[config.mk]
export PLATFORM = ihp-sg13g2
export DESIGN_NAME = noc_output_arbiter
export DESIGN_NICKNAME = d
export VERILOG_FILES = /design/src/rtl/noc_output_arbiter.sv
export SDC_FILE = /design/constraint.sdc
export NUM_CORES = 1
export LEC_CHECK = 0
export BUFFER_PORTS_ARGS = -buffer_cell sg13g2_buf_2
export CORE_ASPECT_RATIO = 1.75
export CORE_MARGIN = 22
export CORE_UTILIZATION = 40
export DETAILED_ROUTE_END_ITERATION = 6
export PLACE_DENSITY = 0.81
export SYNTH_ARGS = -nofsm -noshare
export SYNTH_HDL_FRONTEND = slang
export SYNTH_SLANG_ARGS = --single-unit
[constraint.sdc]
create_clock -name clk -period 3.75 [get_ports clk]
set_input_delay 0.5625 -clock clk [delete_from_list [all_inputs] [get_ports clk]]
set_output_delay 0.5625 -clock clk [all_outputs]
set_load 0.02 [all_outputs]
[src/rtl/noc_output_arbiter.sv]
`default_nettype none
// ============================================================================
// Module   : noc_output_arbiter
// Purpose  : Router output-port arbiter. Shares one output port between
//            NUM_IN input interfaces with round-robin arbitration. It latches
//            the winning flit into a single-entry output register, pulses the
//            winner's buffer-clear line, and forwards the flit downstream with
//            a send/ready (so/ro) handshake.
// Ports    : clk        rising-edge clock
//            rst        asynchronous, active-low reset
//            req        per-input request (input k holds a flit for this port)
//            datai      flit bus, input k at [k*DATA_WIDTH +: DATA_WIDTH]
//            ro         downstream ready (1 = downstream buffer empty)
//            buf_clear  one-hot, one-cycle pulse to the granted input
//            so         one-cycle send strobe to downstream
//            datao      held flit, valid while HOLD or SEND
//            busy       1 whenever the arbiter is not IDLE
//            grant_cnt  (OUTARB_GRANT_STATS_EN only) 16-bit saturating grant
//                       counter per input, input k at [k*16 +: 16]
// Options  : OUTARB_GRANT_STATS_EN - adds the grant_cnt statistics port
// Revision : 1.0 - initial release
// ============================================================================
module noc_output_arbiter #(
    parameter int                DATA_WIDTH = 64,
    parameter int                NUM_IN     = 5,
    parameter logic [NUM_IN-1:0] UTURN_MASK = '0
) (
    input  logic                         clk,
    input  logic                         rst,
    input  logic [NUM_IN-1:0]            req,
    input  logic [NUM_IN*DATA_WIDTH-1:0] datai,
    input  logic                         ro,
    output logic [NUM_IN-1:0]            buf_clear,
    output logic                         so,
    output logic [DATA_WIDTH-1:0]        datao,
    output logic                         busy
`ifdef OUTARB_GRANT_STATS_EN
    ,
    output logic [NUM_IN*16-1:0]         grant_cnt
`endif
);

    localparam int c_PTR_W = (NUM_IN > 1) ? $clog2(NUM_IN) : 1;

    localparam logic [c_PTR_W:0]   c_NUM_IN_X = (c_PTR_W+1)'(NUM_IN);
    localparam logic [c_PTR_W-1:0] c_LAST_IDX = c_PTR_W'(NUM_IN - 1);

    localparam logic [1:0] c_ST_IDLE = 2'd0;
    localparam logic [1:0] c_ST_HOLD = 2'd1;
    localparam logic [1:0] c_ST_SEND = 2'd2;

    logic [1:0]            r_state;
    logic [c_PTR_W-1:0]    r_ptr;
    logic [NUM_IN-1:0]     r_buf_clear;
    logic                  r_so;
    logic [DATA_WIDTH-1:0] r_datao;

    logic [NUM_IN-1:0]     w_ereq;
    logic                  w_any;
    logic [c_PTR_W-1:0]    w_win;
    logic [c_PTR_W:0]      w_idx;
    logic [c_PTR_W-1:0]    w_ptr_next;
    logic                  w_grant;
    logic [DATA_WIDTH-1:0] w_slice [NUM_IN];

    // Masked inputs can never win, which blocks U-turns through this port.
    assign w_ereq = req & ~UTURN_MASK;

    genvar gi;
    for (gi = 0; gi < NUM_IN; gi++) begin : g_slice
        assign w_slice[gi] = datai[gi*DATA_WIDTH +: DATA_WIDTH];
    end

    // Round-robin search starting at r_ptr. Offsets are scanned from the
    // farthest to the nearest so the last hit is the nearest requester,
    // which avoids an early loop exit.
    always_comb begin
        w_any = 1'b0;
        w_win = '0;
        w_idx = '0;
        for (int i = NUM_IN - 1; i >= 0; i--) begin
            w_idx = {1'b0, r_ptr} + (c_PTR_W+1)'(i);
            if (w_idx >= c_NUM_IN_X) begin
                w_idx = w_idx - c_NUM_IN_X;
            end
            if (w_ereq[w_idx[c_PTR_W-1:0]]) begin
                w_any = 1'b1;
                w_win = w_idx[c_PTR_W-1:0];
            end
        end
    end

    assign w_ptr_next = (w_win == c_LAST_IDX) ? '0 : w_win + 1'b1;
    assign w_grant    = (r_state == c_ST_IDLE) && w_any;

    always_ff @(posedge clk or negedge rst) begin
        if (!rst) begin
            r_state     <= c_ST_IDLE;
            r_ptr       <= '0;
            r_buf_clear <= '0;
            r_so        <= 1'b0;
            r_datao     <= '0;
        end else begin
            case (r_state)
                c_ST_IDLE: begin
                    if (w_any) begin
                        r_datao     <= w_slice[w_win];
                        r_buf_clear <= NUM_IN'(1) << w_win;
                        r_ptr       <= w_ptr_next;
                        r_state     <= c_ST_HOLD;
                    end
                end
                c_ST_HOLD: begin
                    // The clear pulse lasts only the first HOLD cycle.
                    r_buf_clear <= '0;
                    if (ro) begin
                        r_so    <= 1'b1;
                        r_state <= c_ST_SEND;
                    end
                end
                c_ST_SEND: begin
                    // datao intentionally keeps the last flit.
                    r_so    <= 1'b0;
                    r_state <= c_ST_IDLE;
                end
                default: begin
                    r_buf_clear <= '0;
                    r_so        <= 1'b0;
                    r_state     <= c_ST_IDLE;
                end
            endcase
        end
    end

    assign buf_clear = r_buf_clear;
    assign so        = r_so;
    assign datao     = r_datao;
    assign busy      = (r_state != c_ST_IDLE);

`ifdef OUTARB_GRANT_STATS_EN
    logic [15:0] r_grant_cnt [NUM_IN];

    for (gi = 0; gi < NUM_IN; gi++) begin : g_stats
        always_ff @(posedge clk or negedge rst) begin
            if (!rst) begin
                r_grant_cnt[gi] <= '0;
            end else if (w_grant && (w_win == c_PTR_W'(gi)) &&
                         (r_grant_cnt[gi] != 16'hFFFF)) begin
                r_grant_cnt[gi] <= r_grant_cnt[gi] + 16'd1;
            end
        end
        assign grant_cnt[gi*16 +: 16] = r_grant_cnt[gi];
    end
`else
    // Grant event only feeds the statistics counters.
    logic w_unused_grant;
    assign w_unused_grant = w_grant;
`endif

endmodule
`default_nettype wire

[ihp-sg13g2_excerpts/config.mk]
# From ihp-sg13g2/config.mk (excerpt)
# A value set with ?= is a default, which the design's own settings replace.
export DONT_USE_CELLS += \
sg13g2_lgcp_1 \
sg13g2_sighold \
sg13g2_slgcp_1 \
sg13g2_dfrbp_2
export IO_PLACER_V ?= Metal2
export IO_PLACER_H ?= Metal3
export MIN_ROUTING_LAYER    ?= Metal2
export MAX_ROUTING_LAYER    ?= Metal5
[ihp-sg13g2_excerpts/tech.lef]
# From ihp-sg13g2/lef/sg13g2_tech.lef (excerpt)
LAYER Metal1
  TYPE ROUTING ;
  DIRECTION HORIZONTAL ;
  PITCH 0.42 ;
  WIDTH 0.16 ;
END Metal1
LAYER Metal2
  TYPE ROUTING ;
  DIRECTION VERTICAL ;
  PITCH 0.48 ;
  WIDTH 0.20 ;
END Metal2
LAYER Metal3
  TYPE ROUTING ;
  DIRECTION HORIZONTAL ;
  PITCH 0.42 ;
  WIDTH 0.20 ;
END Metal3
LAYER Metal4
  TYPE ROUTING ;
  DIRECTION VERTICAL ;
  PITCH 0.48 ;
  WIDTH 0.20 ;
END Metal4
LAYER Metal5
  TYPE ROUTING ;
  DIRECTION HORIZONTAL ;
  PITCH 0.42 ;
  WIDTH 0.20 ;
END Metal5
# From ihp-sg13g2/lef/sg13g2_stdcell.lef (excerpt)
SITE CoreSite
  CLASS CORE ;
  SIZE 0.48 BY 3.78 ;
END CoreSite
[ihp-sg13g2_excerpts/setRC.tcl]
# From ihp-sg13g2/setRC.tcl (excerpt)
# Resistance in kohm and capacitance in pF, per um of wire. Final timing uses extracted values instead.
set_layer_rc -layer Metal2 -resistance 2.53519E-03 -capacitance 1.69121E-04
set_layer_rc -layer Metal3 -resistance 1.54329E-03 -capacitance 1.82832E-04
set_layer_rc -layer Metal4 -resistance 6.31424E-04 -capacitance 1.66454E-04
set_layer_rc -layer Metal5 -resistance 6.84051E-04 -capacitance 8.57431E-05
set_wire_rc -signal -resistance 2.07259E-03 -capacitance 1.73072E-04
set_wire_rc -clock -resistance 2.48603E-03 -capacitance 1.44812E-04
[ihp-sg13g2_excerpts/cells.lib]
/* An excerpt, not the whole library; the values are those that the flow read. Cells: for some kinds
   of gate, the type with the most instances after synthesis of run 1. It also covers part of the
   worst setup path after layout of run 1. Delay tables are given for some arcs of that path, cut to
   the rows and columns near its slews and loads. Where several tables fit an arc's edges, the
   slowest sets its delay; tables that set no delay on this path are left out. Other cells,
   attributes and tables are omitted. */
/* ihp-sg13g2/lib/sg13g2_stdcell_typ_1p20V_25C.lib */
library (sg13g2_stdcell_typ_1p20V_25C) {
  delay_model : table_lookup;
  capacitive_load_unit (1,pf);
  leakage_power_unit : "1pW";
  time_unit : "1ns";
  voltage_unit : "1V";
  nom_temperature : 25;
  nom_voltage : 1.2;
  operating_conditions (sg13g2_stdcell_typ_1p20V_25C) {
    process : 1;
    temperature : 25;
    voltage : 1.2;
  }
  lu_table_template (TIMING_DELAY_7x7ds1) {
    variable_1 : input_net_transition;
    variable_2 : total_output_net_capacitance;
  }
  cell (sg13g2_a21oi_1) {
    area : 9.072;
    pin (Y) {
      direction : "output";
      function : "!((A1*A2)+B1)";
      max_capacitance : 0.3;
      timing () {
        related_pin : "B1";
        timing_sense : negative_unate;
        timing_type : combinational;
        when : "(A1 * !A2)";
        cell_fall (TIMING_DELAY_7x7ds1) {
          index_1 ("0.0186, 0.0966");
          index_2 ("0.001, 0.0234, 0.039");
          values ( \
            "0.0222611, 0.0743531, 0.10908", \
            "0.0440485, 0.120523, 0.158282" \
          );
        }
      }
    }
    pin (A1) {
      direction : "input";
      capacitance : 0.00301392;
      rise_capacitance : 0.00298592;
      fall_capacitance : 0.00304192;
    }
    pin (A2) {
      direction : "input";
      capacitance : 0.00304949;
      rise_capacitance : 0.00309582;
      fall_capacitance : 0.00300316;
    }
    pin (B1) {
      direction : "input";
      capacitance : 0.00287829;
      rise_capacitance : 0.0029488;
      fall_capacitance : 0.00280779;
    }
  }
  cell (sg13g2_buf_4) {
    area : 14.5152;
    pin (X) {
      direction : "output";
      function : "A";
      max_capacitance : 1.2;
      timing () {
        related_pin : "A";
        timing_sense : positive_unate;
        timing_type : combinational;
        cell_rise (TIMING_DELAY_7x7ds1) {
          index_1 ("0.0186, 0.0966, 0.174");
          index_2 ("0.001, 0.0936");
          values ( \
            "0.0708627, 0.146472", \
            "0.112562, 0.189354", \
            "0.142069, 0.221334" \
          );
        }
      }
    }
    pin (A) {
      direction : "input";
      capacitance : 0.00370215;
      rise_capacitance : 0.0038592;
      fall_capacitance : 0.00354511;
    }
  }
  cell (sg13g2_dfrbpq_1) {
    area : 48.9888;
    cell_leakage_power : 510.516;
    pin (Q) {
      direction : "output";
      function : "IQ";
      max_capacitance : 0.3;
      timing () {
        related_pin : "CLK";
        timing_sense : non_unate;
        timing_type : rising_edge;
        cell_rise (TIMING_DELAY_7x7ds1) {
          index_1 ("0.0186, 0.0966, 0.174");
          index_2 ("0.001, 0.0234, 0.039");
          values ( \
            "0.156312, 0.221556, 0.264872", \
            "0.193883, 0.259702, 0.303134", \
            "0.219552, 0.28525, 0.328671" \
          );
        }
      }
    }
    pin (CLK) {
      direction : "input";
      capacitance : 0.00276968;
      rise_capacitance : 0.00296935;
      fall_capacitance : 0.00253673;
    }
    pin (D) {
      direction : "input";
      capacitance : 0.00141962;
      rise_capacitance : 0.00140953;
      fall_capacitance : 0.00142972;
    }
    pin (RESET_B) {
      direction : "input";
      capacitance : 0.00508666;
      rise_capacitance : 0.00509659;
      fall_capacitance : 0.00507838;
    }
    ff (IQ,IQN) {
      clear : "RESET_B'";
      clocked_on : "CLK";
      next_state : "D";
    }
  }
  cell (sg13g2_mux2_1) {
    area : 18.144;
    cell_leakage_power : 246.339;
    pin (X) {
      direction : "output";
      function : "(!S*A0)+(S*A1)";
      max_capacitance : 0.3;
      timing () {
        related_pin : "A0";
        timing_sense : positive_unate;
        timing_type : combinational;
        cell_fall (TIMING_DELAY_7x7ds1) {
          index_1 ("0.0186, 0.0966");
          index_2 ("0.001, 0.0234, 0.039");
          values ( \
            "0.0971854, 0.171616, 0.209093", \
            "0.128783, 0.204304, 0.241968" \
          );
        }
      }
    }
    pin (A0) {
      direction : "input";
      capacitance : 0.00278055;
      rise_capacitance : 0.00282301;
      fall_capacitance : 0.00273808;
    }
    pin (A1) {
      direction : "input";
      capacitance : 0.00288461;
      rise_capacitance : 0.0029269;
      fall_capacitance : 0.00284232;
    }
    pin (S) {
      direction : "input";
      capacitance : 0.00505031;
      rise_capacitance : 0.00509659;
      fall_capacitance : 0.00500403;
    }
  }
  cell (sg13g2_nand2_1) {
    area : 7.2576;
    cell_leakage_power : 81.2456;
    pin (Y) {
      direction : "output";
      function : "!(A*B)";
      max_capacitance : 0.3;
    }
    pin (A) {
      direction : "input";
      capacitance : 0.00288593;
      rise_capacitance : 0.00292764;
      fall_capacitance : 0.00284422;
    }
    pin (B) {
      direction : "input";
      capacitance : 0.00297812;
      rise_capacitance : 0.00309603;
      fall_capacitance : 0.0028602;
    }
  }
  cell (sg13g2_nor2_1) {
    area : 7.2576;
    cell_leakage_power : 82.9235;
    pin (Y) {
      direction : "output";
      function : "!(A+B)";
      max_capacitance : 0.3;
      timing () {
        related_pin : "B";
        timing_sense : negative_unate;
        timing_type : combinational;
        cell_rise (TIMING_DELAY_7x7ds1) {
          index_1 ("0.0186, 0.0966");
          index_2 ("0.0234, 0.039, 0.0648, 0.108");
          values ( \
            "0.167884, 0.257977, 0.406183, 0.654438", \
            "0.203188, 0.293381, 0.442158, 0.690831" \
          );
        }
      }
    }
    pin (A) {
      direction : "input";
      capacitance : 0.00304068;
      rise_capacitance : 0.00301218;
      fall_capacitance : 0.00306918;
    }
    pin (B) {
      direction : "input";
      capacitance : 0.00291906;
      rise_capacitance : 0.00299277;
      fall_capacitance : 0.00284534;
    }
  }
  cell (sg13g2_o21ai_1) {
    area : 9.072;
    cell_leakage_power : 126.64;
    pin (Y) {
      direction : "output";
      function : "!((A1+A2)*B1)";
      max_capacitance : 0.3;
    }
    pin (A1) {
      direction : "input";
      capacitance : 0.00337155;
      rise_capacitance : 0.00346418;
      fall_capacitance : 0.00327892;
    }
    pin (A2) {
      direction : "input";
      capacitance : 0.0033406;
      rise_capacitance : 0.00352754;
      fall_capacitance : 0.00315366;
    }
    pin (B1) {
      direction : "input";
      capacitance : 0.00320963;
      rise_capacitance : 0.00329962;
      fall_capacitance : 0.00311964;
    }
  }
  cell (sg13g2_or3_1) {
    area : 12.7008;
    pin (X) {
      direction : "output";
      function : "(A+B+C)";
      max_capacitance : 0.3;
      timing () {
        related_pin : "A";
        timing_sense : positive_unate;
        timing_type : combinational;
        cell_rise (TIMING_DELAY_7x7ds1) {
          index_1 ("0.174, 0.3294");
          index_2 ("0.001, 0.0234");
          values ( \
            "0.133239, 0.202366", \
            "0.174046, 0.245745" \
          );
        }
      }
    }
    pin (A) {
      direction : "input";
      capacitance : 0.00259423;
      rise_capacitance : 0.00260481;
      fall_capacitance : 0.00258366;
    }
    pin (B) {
      direction : "input";
      capacitance : 0.00252763;
      rise_capacitance : 0.00256438;
      fall_capacitance : 0.00249088;
    }
    pin (C) {
      direction : "input";
      capacitance : 0.00240308;
      rise_capacitance : 0.00249939;
      fall_capacitance : 0.00230678;
    }
  }
}
=== After elaboration in Yosys (flattened, before gate mapping) ===
Cells that the tools add are included.
W data, S select, Z words.

* Register bits after elaboration: 75
* Bits in latches: 0
* Bits in writable memories: 0
* ROM bits: 0
* Bits of input ports: 328
* Output and inout port bits: 71
* Word-level logic and storage cells: 77
* Memories: 0

* Add/sub/neg operators: 10
* $mul: 0
* Div/mod/pow operators: 0
* Magnitude comparators: 11
* Eq/ne operators: 5
* Shift operators: 1
* Muxes and demuxes: 36
* Bitwise logic cells: 3
* Reduce and logical (&&, ||, !) cells: 6

{| class="wikitable"
|+ Operators by type and width
! cell !! number
|-
| $bmux W64 S3 || 1
|-
| $mux W64 || 2
|-
| $mux W3 || 11
|-
| $lt A3 B4 Y1 const B || 5
|-
| $ge A4 B3 Y1 const B || 4
|-
| $bmux W1 S3 || 5
|-
| $sub A3 B3 Y3 const B || 5
|-
| $mux W1 || 11
|-
| $pmux W5 S2 || 1
|-
| $add A3 B2 Y4 const B || 2
|-
| $reduce_and A2 Y1 || 4
|-
| $mux W5 || 1
|-
| $shl A1 B3 Y5 const A || 1
|-
| $add A3 B1 Y4 const B || 1
|-
| $add A3 B3 Y4 const B || 1
|-
| $ge A4 B4 Y1 const B || 1
|-
| $mux W2 || 2
|-
| $ne A2 B2 Y1 const B || 2
|-
| $not A3 Y4 || 1
|-
| $pmux W2 S2 || 1
|-
| $add A3 B1 Y3 const B || 1
|-
| $eq A3 B3 Y1 const B || 1
|-
| $ge A3 B3 Y1 const B || 1
|-
| $eq A2 B1 Y1 const B || 1
|-
| other kinds (5) || 6
|}

=== Depth between registers and ports, before layout ===
Gate-level depths: netlist of run 1.

* Word-level depth: 14
* Mapped depth: 14
* Depth with buffers taken out: 8

=== Least setup slack after synthesis of run 1 ===
Ideal clock, no wire load.

* Path type: input to register
* Start: input port req[2]
* End: register r_datao[10] (netlist: datao[10])
* Setup time: 0.122 ns
* Arrival: 1.886 ns
* Required time: 3.628 ns
* Setup slack: 1.742 ns
* Stages on the path: 12
* Path buffers: 4
* Cells stage by stage: buf_8 > mux4_1 > nor2_1 > nor3_1 > o21ai_1 > and4_1 > buf_2 > buf_8 > buf_8 > mux2_1 > mux4_1 > mux2_1

* Cells in the longest elaborated chain, start to end: 11
* Elaborated cells on any way between the ends: 25
* Classes of those cells: mux (23); bitwise (1); reduce/logical (1)

{| class="wikitable"
|+ RTL lines
! what !! line !! source
|-
| from (decl) || 30 || <nowiki>input logic [NUM_IN-1:0] req,</nowiki>
|-
| $bmux W1 S3 || 86 || <nowiki>if (w_ereq[w_idx[c_PTR_W-1:0]]) begin</nowiki>
|-
| $mux W1 (implied by the code) || 86 ||
|-
| $mux W3 (5 in a row) || 86 ||
|-
| $not A3 Y4 (implied by the code) || 107 || <nowiki>r_datao <= w_slice[w_win];</nowiki>
|-
| $bmux W64 S3 || 107 ||
|-
| $mux W64 (implied by the code) (2 in a row) || 107 ||
|-
| to (signal assigned) || 107 ||
|-
| to (decl) || 56 || <nowiki>logic [DATA_WIDTH-1:0] r_datao;</nowiki>
|}

Several ways; a longest one is shown, not always the timed one. The select of a mux whose other input is x is not followed.
A chain may end at the register's enable or synchronous reset.

=== Worst setup path after layout of run 1 ===
* Start: register r_ptr[2]
* End: register r_datao[7] (netlist: datao[7])

* Cells in the longest elaborated chain, start to end: 14
* Elaborated cells on any way between the ends: 44
* Classes of those cells: add/sub (9); order compare (5); mux (28); bitwise (1); reduce/logical (1)

{| class="wikitable"
|+ RTL lines
! what !! line !! source
|-
| from (decl) || 53 || <nowiki>logic [c_PTR_W-1:0] r_ptr;</nowiki>
|-
| from (signal assigned) || 109 || <nowiki>r_ptr <= w_ptr_next;</nowiki>
|-
| $add A3 B3 Y4 || 82 || <nowiki>w_idx = {1'b0, r_ptr} + (c_PTR_W+1)'(i);</nowiki>
|-
| $ge A4 B3 Y1 or $sub A3 B3 Y3 (tied branches) || 83, 84 ||
|-
| $mux W3 || 83 || <nowiki>if (w_idx >= c_NUM_IN_X) begin</nowiki>
|-
| $bmux W1 S3 || 86 ||
|-
| $mux W1 (implied by the code) || 86 ||
|-
| $mux W3 (5 in a row) || 86 ||
|-
| $not A3 Y4 (implied by the code) || 107 ||
|-
| $bmux W64 S3 || 107 ||
|-
| $mux W64 (implied by the code) (2 in a row) || 107 ||
|}

Several ways; a longest one is shown, not always the timed one. The select of a mux whose other input is x is not followed.

=== Use of the excerpt's cells after synthesis of run 1 ===
{| class="wikitable"
|+ Cells by type
! cell type !! number !! total area (um^2)
|-
| mux2_1 || 133 || 2413.2
|-
| dfrbpq_1 || 75 || 3674.2
|-
| nor2_1 || 17 || 123.4
|-
| o21ai_1 || 15 || 136.1
|-
| nand2_1 || 15 || 108.9
|-
| buf_4 || 13 || 188.7
|-
| a21oi_1 || 8 || 72.6
|-
| or3_1 || 1 || 12.7
|-
| other types (26) || 173 || 4238.1
|-
| total || 450 || 10967.7
|}

=== Slew, load and delay along the final worst setup path of run 1 ===
Loads are pin plus wire capacitance. Wire resistance can move a delay away from a plain table lookup.

* Path type: register to register
* Clock arrival at the launching flip-flop: 0.2950 ns

{| class="wikitable"
|+ Arcs
! cell type !! pins !! transitions !! input wire delay (ns) !! input slew (ns) !! load (pF) !! arc delay (ns)
|-
| dfrbpq_1 || CLK -> Q || rise -> rise || 0.0000 || 0.0285 || 0.0194 || 0.2144
|-
| buf_1 || A -> X || rise -> rise || 0.0005 || 0.0862 || 0.0342 || 0.1744
|-
| buf_1 || A -> X || rise -> rise || 0.0007 || 0.1450 || 0.0440 || 0.2200
|-
| mux4_1 || S0 -> X || rise -> rise || 0.0004 || 0.1846 || 0.0046 || 0.2036
|-
| nor2_1 || B -> Y || rise -> fall || 0.0000 || 0.0428 || 0.0038 || 0.0360
|-
| nor3_1 || B -> Y || fall -> rise || 0.0000 || 0.0508 || 0.0163 || 0.2181
|-
| or3_1 || A -> X || rise -> rise || 0.0003 || 0.2328 || 0.0101 || 0.1770
|-
| a21oi_1 || B1 -> Y || rise -> fall || 0.0000 || 0.0553 || 0.0056 || 0.0456
|-
| nor2_1 || B -> Y || fall -> rise || 0.0001 || 0.0560 || 0.0515 || 0.3467
|-
| buf_8 || A -> X || rise -> rise || 0.0003 || 0.4300 || 0.0514 || 0.1914
|-
| buf_4 || A -> X || rise -> rise || 0.0015 || 0.0534 || 0.0306 || 0.1137
|-
| buf_1 || A -> X || rise -> rise || 0.0002 || 0.0467 || 0.0577 || 0.2228
|-
| mux4_1 || S0 -> X || rise -> fall || 0.0007 || 0.2391 || 0.0044 || 0.2874
|-
| mux2_1 || A0 -> X || fall -> fall || 0.0000 || 0.0452 || 0.0032 || 0.1152
|}

* Arrival: 2.8663 ns
* Required time: 3.9206 ns
* Setup slack: 1.0543 ns

==> results of run 1 <==
final cells by class:
type / instances / area, µm² / share of cell area
Clock buffer: 17 / 749 / 0.0507
Clock inverter: 5 / 27.2 / 0.00184
Inverter: 7 / 38.1 / 0.00258
Multi-Input combinational cell: 322 / 6110 / 0.414
Sequential cell: 75 / 3670 / 0.249
Timing Repair Buffer: 471 / 4170 / 0.282
path summary, 6_finish.rpt:
path                         startpoint           end  slack (ns)  depth (start not counted)
setup / recovery               r_ptr[2]      datao[7]        1.05                         13
hold reg to reg            buf_clear[3]  buf_clear[3]        0.31                          1
hold / removal             buf_clear[3]  buf_clear[3]        0.31                          1
min in group asynchronous           rst     datao[41]        0.68                          2
max in group asynchronous           rst     datao[47]        2.33                          5
setup reg to reg               r_ptr[2]      datao[7]        1.05                         13
cell families (layout without fill, tap and decap cells):
| group | after synthesis | in the layout | share of synthesized area |
|---|---|---|---|
| buffers and inverters | 53 | 500 | 0.108 |
| flip-flops | 75 | 75 | 0.335 |
| multiplexers | 199 | 199 | 0.448 |
| AO/OA/AOI/OAI | 44 | 44 | 0.0422 |
| AND/OR/NAND/NOR | 77 | 77 | 0.0647 |
| XOR/XNOR | 2 | 2 | 0.00265 |
cell usage in the layout (no fill, tap or decap):
cell type  instances
buf_2            403
mux2_1           133
dfrbpq_1          75
buf_1             66
mux4_1            65
nor2_1            17
buf_16            16
nand2_1           15
o21ai_1           15
inv_1             12
a22oi_1           10
a21o_1             8
a21oi_1            8
and2_1             6
nor3_1             6
nand2b_1           5
nor2b_1            5
nand3_1            5
or2_1              3
nand4_1            3
a221oi_1           3
nor2b_2            2
and4_1             2
xnor2_1            2
nor4_2             2
buf_8              2
mux2_2             1
or3_1              1
or2_2              1
and3_1             1
nor3_2             1
nor4_1             1
nor2_2             1
buf_4              1
flip-flops by register name (all words and copies together), names as in the netlist:
| signal | count |
|---|---|
| r_state | 2 |
| datao | 64 |
| so | 1 |
| r_ptr | 3 |
| buf_clear | 5 |
stage by stage:
| stage | util | instances | instance area [µm²] |
|---|---|---|---|
| final | 0.549 | 897 | 14800 |
| after floorplan | - | 450 | 11000 |
| after global placement | 0.521 | 875 | 14000 |
| after CTS | 0.549 | 897 | 14800 |
| after global routing | 0.549 | 897 | 14800 |
| after detailed placement | 0.521 | 875 | 14000 |
routing by layer:
| layer | track usage | part of all wire | wire, µm |
|---|---|---|---|
| Metal2 | 0.247 | 0.49 | 17300 |
| Metal4 | 0.00333 | 0.045 | 1570 |
| Metal5 | 0 | 0.00011 | 4 |
| Metal3 | 0.167 | 0.46 | 16200 |
power by group:
group | switching, mW | internal (mW)
Combinational | 1.73 | 2.50
Clock | 0.272 | 0.641
Sequential | 0.143 | 1.69
==> results.py, run 1 <==
metrics = {
    "timing": {
        "setup_ws_ns": 1.05,
        "finalHoldViolCount": 0,
        "fin_crit_ns": 2.70,
        "setup_viol": 0,
        "slew_viol_final": 0,
        "grt_setup_unrepaired": "false",
        "setup_tns_ns": 0,
        "drv_fanout": 1,
        "fmax_ghz": 0.371,
        "tightest_slew_ns": 0.430,
        "relSlewSlack": 0.829,
        "fin_crit_sh": 0.719,
        "skew_ns": 0.00778,
        "fin_hold_ws_ns": 0.308,
    },
    "place": {
        "place_ws_ns": 0.954,
        "dp_hpwl_um": 31100,
        "port_buffers": 398,
        "place_congestion": 0.682,
    },
    "yosys": {
        "synth-main-ff-cell": "dfrbpq_1",
        "synth_cell_types": 34,
        "avgSynthCellArea_um2": 24.4,
        "ys_ff_latch": 75,
        "syn-instance-count": 450,
        "yosys-top-cells-area": "dfrbpq_1, mux4_1, mux2_1, buf_16, buf_8",
        "yosys_warnings": 1,
        "yosys-top-cells-count": "mux2_1, dfrbpq_1, mux4_1",
        "synthesis.nets": 778,
        "synthMostInstantiatedCell": "mux2_1",
        "synth_top_area_frac": 0.335,
        "synth_area_leader_cell": "dfrbpq_1",
        "syn_area_um2": 11000,
        "ys_seq_area_frac": 0.335,
    },
    "flow_run": {
        "maxCapViolCount": 0,
    },
    "worst_setup_path": {
        "arrival_ns": 2.87,
        "cp_num_buf_inv": 5,
        "startpoint_type": "register",
        "setup.worst_path.class": "reg2reg",
        "crit_top_cell": "buf_1",
        "max_stage_delay_ns": 0.35,
        "cp_slowest_cell": "nor2_1",
        "path_cells": "buf_1 > buf_1 > mux4_1 > nor2_1 > nor3_1 > or3_1 > a21oi_1 > nor2_1 > buf_8 > buf_4 > buf_1 > mux4_1 > mux2_1",
        "cp_max_fo": 8,
        "cp-end-kind": "register",
        "cp_top_family": "buffers and inverters",
        "required_ns": 3.92,
    },
    "routing": {
        "drt_wl_total_um": 35100,
        "first_pass_iters": 4,
        "avgRoutedWirePerCell_um": 39.1,
        "vias_per_cell": 6.14,
        "vias": 5511,
        "route.detailed.drc": 0,
        "antenna_left": 0,
        "drt_iter0_drc": 333,
    },
    "cts": {
        "clk_latency_ns": 0.30,
        "cts-root-buf": "buf_8",
        "cts_resized": 0,
        "cts_buffers": 17,
        "cts_tree": "done",
        "clockBufferDepth": 2,
        "clkTransAtPathRegs_ns": 0.03,
        "postCtsHoldBufs": 0,
        "cts_max_level": 4,
        "cts_setup_buffers": 0,
        "clock-sinks": 75,
    },
    "power_and_ir_drop": {
        "peakVddDrop_v": 0.00796,
        "power_density_nw_per_um2": 472,
        "p_total_mw": 6.98,
        "cellLeakagePower_nw": 886,
    },
    "global_routing": {
        "gr-usage-all-layers": 0.102,
        "grt_pass1_vias": 5713,
        "antenna_found_initial": 0,
        "grt_max_degree": 17,
        "grt-ovfl-total": 0,
        "grt_pass1_wl_um": 48100,
    },
    "final_layout": {
        "nFillCells": 1406,
        "layout.nets": 1222,
        "drive_gt1_frac": 0.479,
        "syn_to_final_growth_pct": 34.7,
        "antenna_cells": 0,
    },
    "floorplan": {
        "boundaryPins": 399,
        "die-area_um2": 44500,
        "core_region_area_um2": 26900,
        "start_util": 0.408,
        "dieWidth_um": 169,
        "die_h_um": 263,
        "row_count": 57,
        "n_tap_cell": 0,
    },
    "worst_hold_path": {
        "min_path_type": "reg2reg",
    },
    "outcome": {
        "outcome": "finished with violations",
        "violations": "max-fanout violations",
    },
}
Note: power is estimated with default switching activity, not from simulation.
==> inputs of run 2 (changes only) <==
==> constraint.sdc (replaced) <==
create_clock -name clk -period 2.66 [get_ports clk]
set_input_delay 0.399 -clock clk [delete_from_list [all_inputs] [get_ports clk]]
set_output_delay 0.399 -clock clk [all_outputs]
set_load 0.02 [all_outputs]
==> run 2 against run 1 <==
Largest power group unchanged. Routed wire length grew 0.56%. Combinational power grew 46%. Sequential power is 42% higher. Critical path depth shrank 1. First-iteration DRC count increased by 1.5%. Clock skew barely moved. The flow still finishes with violations (max-fanout violations). Final cell count up 1.1%. Critical path type unchanged. Clock power up 40%. Sequential share of layout area decreased by 0.26 points.
==> results.py, run 2 (synthesis gave the netlist of run 1 again) <==
metrics = {
    "outcome": {
        "outcome": "finished with violations",
        "violations": "max-fanout violations",
    },
    "worst_setup_path": {
        "cp_max_fo": 8,
        "startpoint_type": "register",
        "arrival_ns": 2.56,
        "required_ns": 2.84,
        "setup.worst_path.class": "reg2reg",
        "cp-end-kind": "register",
    },
    "timing": {
        "relSlewSlack": 0.882,
        "setup_viol": 0,
        "skew_ns": 0.00751,
        "setup_tns_ns": 0,
        "drv_fanout": 1,
        "fmax_ghz": 0.420,
        "grt_setup_unrepaired": "false",
        "slew_viol_final": 0,
        "tightest_slew_ns": 0.296,
        "finalHoldViolCount": 0,
        "fin_crit_ns": 2.38,
        "fin_crit_sh": 0.895,
    },
    "power_and_ir_drop": {
        "p_total_mw": 10.1,
        "cellLeakagePower_nw": 873,
        "peakVddDrop_v": 0.0115,
        "p_clk_frac": 0.127,
        "internal_power_mw": 6.95,
        "p_sw_mw": 3.10,
        "power_density_nw_per_um2": 673,
        "p_seq_frac": 0.258,
        "combinationalPowerShare": 0.615,
        "p_sw_frac": 0.308,
    },
    "cts": {
        "cts_setup_buffers": 0,
        "clkTransAtPathRegs_ns": 0.03,
        "clockBufferDepth": 2,
        "clk_latency_ns": 0.29,
        "cts-root-buf": "buf_8",
        "cts_buffers": 17,
        "clock-sinks": 75,
        "postCtsHoldBufs": 0,
        "cts_max_level": 4,
        "cts_tree": "done",
        "cts_resized": 0,
    },
    "flow_run": {
        "maxCapViolCount": 0,
    },
    "floorplan": {
        "boundaryPins": 399,
        "dieWidth_um": 169,
        "row_count": 57,
        "die-area_um2": 44500,
        "n_tap_cell": 0,
        "die_h_um": 263,
        "start_util": 0.408,
        "core_region_area_um2": 26900,
    },
    "routing": {
        "route.detailed.drc": 0,
        "vias": 5542,
        "first_pass_iters": 4,
        "drt_wl_total_um": 35300,
        "vias_per_cell": 6.11,
        "antenna_left": 0,
        "drt_iter0_drc": 338,
        "avgRoutedWirePerCell_um": 38.9,
    },
    "global_routing": {
        "antenna_found_initial": 0,
        "grt-ovfl-total": 0,
        "gr-usage-all-layers": 0.103,
        "grt_pass1_vias": 5795,
        "grt_max_degree": 17,
        "grt_pass1_wl_um": 49000,
    },
    "final_layout": {
        "mostFrequentLayoutCells": "buf_2, mux2_1, dfrbpq_1",
        "layout_commonest_cell": "buf_2",
        "layout.nets": 1232,
        "largest_reg_flops": 64,
        "antenna_cells": 0,
        "drive_gt1_frac": 0.485,
        "syn_to_final_growth_pct": 36.1,
        "nFillCells": 1434,
    },
    "place": {
        "port_buffers": 398,
        "dp_hpwl_um": 31400,
        "place_congestion": 0.688,
    },
    "worst_hold_path": {
        "min_path_type": "in2reg",
    },
}
-- run 2: cell count changes in the layout (fill, tap and decap cells not counted) --
cell	previous run	this run
buf_4	1	2
buf_2	403	408
buf_8	2	6
-- run 2: critical path, cell delays in order (launching register included) --
cell and delay, ns:
dfrbpq_1 0.26, buf_1 0.21, buf_1 0.17, mux4_1 0.12, nor2_1 0.04, nor3_1 0.23
or3_1 0.19, a21oi_1 0.04, nor2_1 0.12, buf_1 0.20, buf_1 0.27, mux4_1 0.29
mux2_1 0.12
-- run 2: final timing paths --
check / start / to / slack, ns / depth (start not counted)
worst max-delay path: r_ptr[1] / datao[46] / 0.28 / 12
worst min-delay path: ro / r_state[1] / 0.29 / 2
worst max register to register: r_ptr[1] / datao[46] / 0.28 / 12
worst min register to register: buf_clear[2] / buf_clear[2] / 0.31 / 1
max in group asynchronous: rst / datao[53] / 1.55 / 4
min in group asynchronous: rst / datao[19] / 0.36 / 1
-- run 2: through the flow --
stage / hold WS, ns / std cells / worst slack [ns] / util / cell area (µm²)
floorplan: 0.282 / 450 / 0.816 / - / 11000
global placement: 0.303 / 885 / 0.419 / 0.526 / 14200
detailed placement: 0.302 / 885 / 0.314 / 0.526 / 14200
CTS: 0.262 / 907 / 0.317 / 0.555 / 14900
global route: 0.255 / 907 / 0.136 / 0.555 / 14900
finish: 0.292 / 907 / 0.279 / 0.555 / 14900
-- run 2: per-layer routing --
metal / vias to the layer above / track usage / share of wire / wire length [µm]
Metal3: 198 / 0.170 / 0.47 / 16500
Metal1: 2787 / - / - / -
Metal4: 4 / 0.00514 / 0.041 / 1450
Metal2: 2553 / 0.248 / 0.49 / 17400
Metal5: - / 0 / 0.00011 / 4
-- run 2: layout make-up --
cell class | instances | area, µm² | share of cell area
clock buffer | 17 | 749 | 0.0502
clock inverter | 5 | 27.2 | 0.00182
inverter | 7 | 38.1 | 0.00255
multi-input combinational | 322 | 6110 | 0.409
sequential | 75 | 3670 | 0.246
timing repair buffer | 481 | 4330 | 0.290
-- run 2: power groups by stage --
stage / combinational (mW) / clock [mW] / sequential, mW
global route: 6.50 / 1.35 / 2.65
finish: 6.18 / 1.28 / 2.59
global placement: 6.06 / 0 / 2.60
CTS: 6.17 / 1.30 / 2.61
detailed placement: 6.17 / 0 / 2.61
floorplan: 5.08 / 0 / 2.83
==> inputs of run 3 (changes only) <==
--- a/config.mk
+++ b/config.mk
@@ -9,6 +9,7 @@
 export CORE_ASPECT_RATIO = 1.75
 export CORE_MARGIN = 22
 export CORE_UTILIZATION = 40
+export CTS_BUF_LIST = sg13g2_buf_16
 export DETAILED_ROUTE_END_ITERATION = 6
 export PLACE_DENSITY = 0.81
 export SYNTH_ARGS = -nofsm -noshare
==> constraint.sdc (replaced) <==
create_clock -name clk -period 3.1 [get_ports clk]
set_input_delay 0.465 -clock clk [delete_from_list [all_inputs] [get_ports clk]]
set_output_delay 0.465 -clock clk [all_outputs]
set_load 0.02 [all_outputs]
==> run 3 against run 2 <==
Non-clock buffer count decreased by 7. The run still ends with max-fanout violations unresolved. Largest cell class unchanged. Design area decreased by 0.52%. Hold slack improved by 0.015 ns.
==> results.py, run 3 (synthesis gave the netlist of run 1 again) <==
metrics = {
    "floorplan": {
        "row_count": 57,
        "start_util": 0.408,
        "core_region_area_um2": 26900,
        "n_tap_cell": 0,
        "die_h_um": 263,
        "die-area_um2": 44500,
        "dieWidth_um": 169,
        "boundaryPins": 399,
    },
    "final_layout": {
        "syn_to_final_growth_pct": 35.4,
        "antenna_cells": 0,
        "final_cell_area_um2": 14800,
        "layout_commonest_cell": "buf_2",
        "nFillCells": 1417,
        "drive_gt1_frac": 0.489,
        "fin_util": 0.552,
        "largest_reg_flops": 64,
        "multi_input_area_um2": 6110,
        "mostFrequentLayoutCells": "buf_2, mux2_1, dfrbpq_1",
        "final_cells": 900,
        "layout.nets": 1225,
        "regArea_um2": 3670,
    },
    "outcome": {
        "violations": "max-fanout violations",
        "outcome": "finished with violations",
    },
    "worst_setup_path": {
        "crit_top_cell": "buf_1",
        "required_ns": 3.19,
        "path_cells": "buf_1 > buf_1 > nor2b_1 > a22oi_1 > and4_1 > a21oi_1 > nor4_2 > nor2_1 > buf_2 > buf_1 > mux4_1 > mux2_1",
        "startpoint_type": "register",
        "cp_slowest_cell": "nor2_1",
        "cp-end-kind": "register",
        "max_stage_delay_ns": 0.35,
        "setup.worst_path.class": "reg2reg",
        "cp_max_fo": 8,
        "arrival_ns": 2.70,
    },
    "place": {
        "placed_cell_area_um2": 14100,
        "place_ws_ns": 0.478,
        "port_buffers": 398,
        "place_congestion": 0.678,
        "dp_hpwl_um": 31200,
        "placedCellCount": 878,
    },
    "worst_hold_path": {
        "min_path_type": "reg2reg",
    },
    "cts": {
        "postCtsHoldBufs": 0,
        "cts-root-buf": "buf_16",
        "cts_resized": 0,
        "cts_tree": "done",
        "cts_buffers": 17,
        "clk_latency_ns": 0.21,
        "clkTransAtPathRegs_ns": 0.02,
        "clock-sinks": 75,
        "cts_setup_buffers": 0,
        "cts_max_level": 4,
        "clockBufferDepth": 2,
    },
    "global_routing": {
        "gr-usage-all-layers": 0.105,
        "grt-ovfl-total": 0,
        "grt_max_degree": 17,
        "grt_pass1_wl_um": 49600,
        "antenna_found_initial": 0,
        "grt_pass1_vias": 5877,
    },
    "power_and_ir_drop": {
        "cellLeakagePower_nw": 880,
        "power_density_nw_per_um2": 576,
        "p_sw_frac": 0.310,
        "p_clk_frac": 0.132,
        "p_seq_frac": 0.261,
        "p_sw_mw": 2.65,
        "peakVddDrop_v": 0.00837,
        "internal_power_mw": 5.90,
        "p_total_mw": 8.55,
        "combinationalPowerShare": 0.608,
    },
    "timing": {
        "fin_crit_ns": 2.61,
        "setup_viol": 0,
        "setup_ws_ns": 0.494,
        "slew_viol_final": 0,
        "setup_tns_ns": 0,
        "grt_setup_unrepaired": "false",
        "fmax_ghz": 0.384,
        "finalHoldViolCount": 0,
        "drv_fanout": 1,
        "skew_ns": 0.00268,
        "tightest_slew_ns": 0.431,
        "fin_crit_sh": 0.841,
        "fin_hold_ws_ns": 0.307,
        "relSlewSlack": 0.828,
    },
    "routing": {
        "vias_per_cell": 6.18,
        "avgRoutedWirePerCell_um": 39.7,
        "drt_wl_total_um": 35800,
        "vias": 5562,
        "drt_iter0_drc": 360,
        "antenna_left": 0,
        "route.detailed.drc": 0,
        "first_pass_iters": 5,
    },
    "flow_run": {
        "maxCapViolCount": 0,
    },
}
[run 3: worst max-delay path: cells and delay by family (launching register included)]
family	cells	cell delay, ns
AND/OR/NAND/NOR	4	0.82
buffers and inverters	4	0.83
AO/OA/AOI/OAI	2	0.26
multiplexers	2	0.32
flip-flops	1	0.26
[run 3: path summary, 6_finish.rpt]
| path | startpoint | to | slack, ns | cells after the start |
|---|---|---|---|---|
| worst max-delay path | r_ptr[0] | datao[15] | 0.49 | 12 |
| worst min-delay path | r_ptr[1] | r_ptr[1] | 0.31 | 2 |
| worst max register to register | r_ptr[0] | datao[15] | 0.49 | 12 |
| worst min register to register | r_ptr[1] | r_ptr[1] | 0.31 | 2 |
| max in group asynchronous | rst | datao[45] | 1.88 | 4 |
| min in group asynchronous | rst | datao[13] | 0.49 | 1 |
[run 3: layout make-up]
| class | instances | area share |
|---|---|---|
| multi-input combinational | 322 | 0.412 |
| sequential | 75 | 0.247 |
| inverter | 7 | 0.00257 |
| clock inverter | 5 | 0.00183 |
| timing repair buffer | 474 | 0.285 |
| clock buffer | 17 | 0.0519 |
[run 3: metal layers]
layer   wire [µm]  up-vias  part of all wire  track usage
Metal1          -     2770                 -            -
Metal2      17800     2599              0.50        0.255
Metal3      16700      191              0.47        0.172
Metal4       1220        2             0.034      0.00161
Metal5         13        -           0.00036            0
[run 3: power groups by stage]
stage                     Sequential (mW)  Combinational (mW)  Clock, mW
after global routing                 2.28                5.50       1.18
after floorplan                      2.43                4.36          0
after detailed placement             2.25                5.20          0
after global placement               2.24                5.11          0
final                                2.23                5.20       1.12
after CTS                            2.24                5.21       1.14
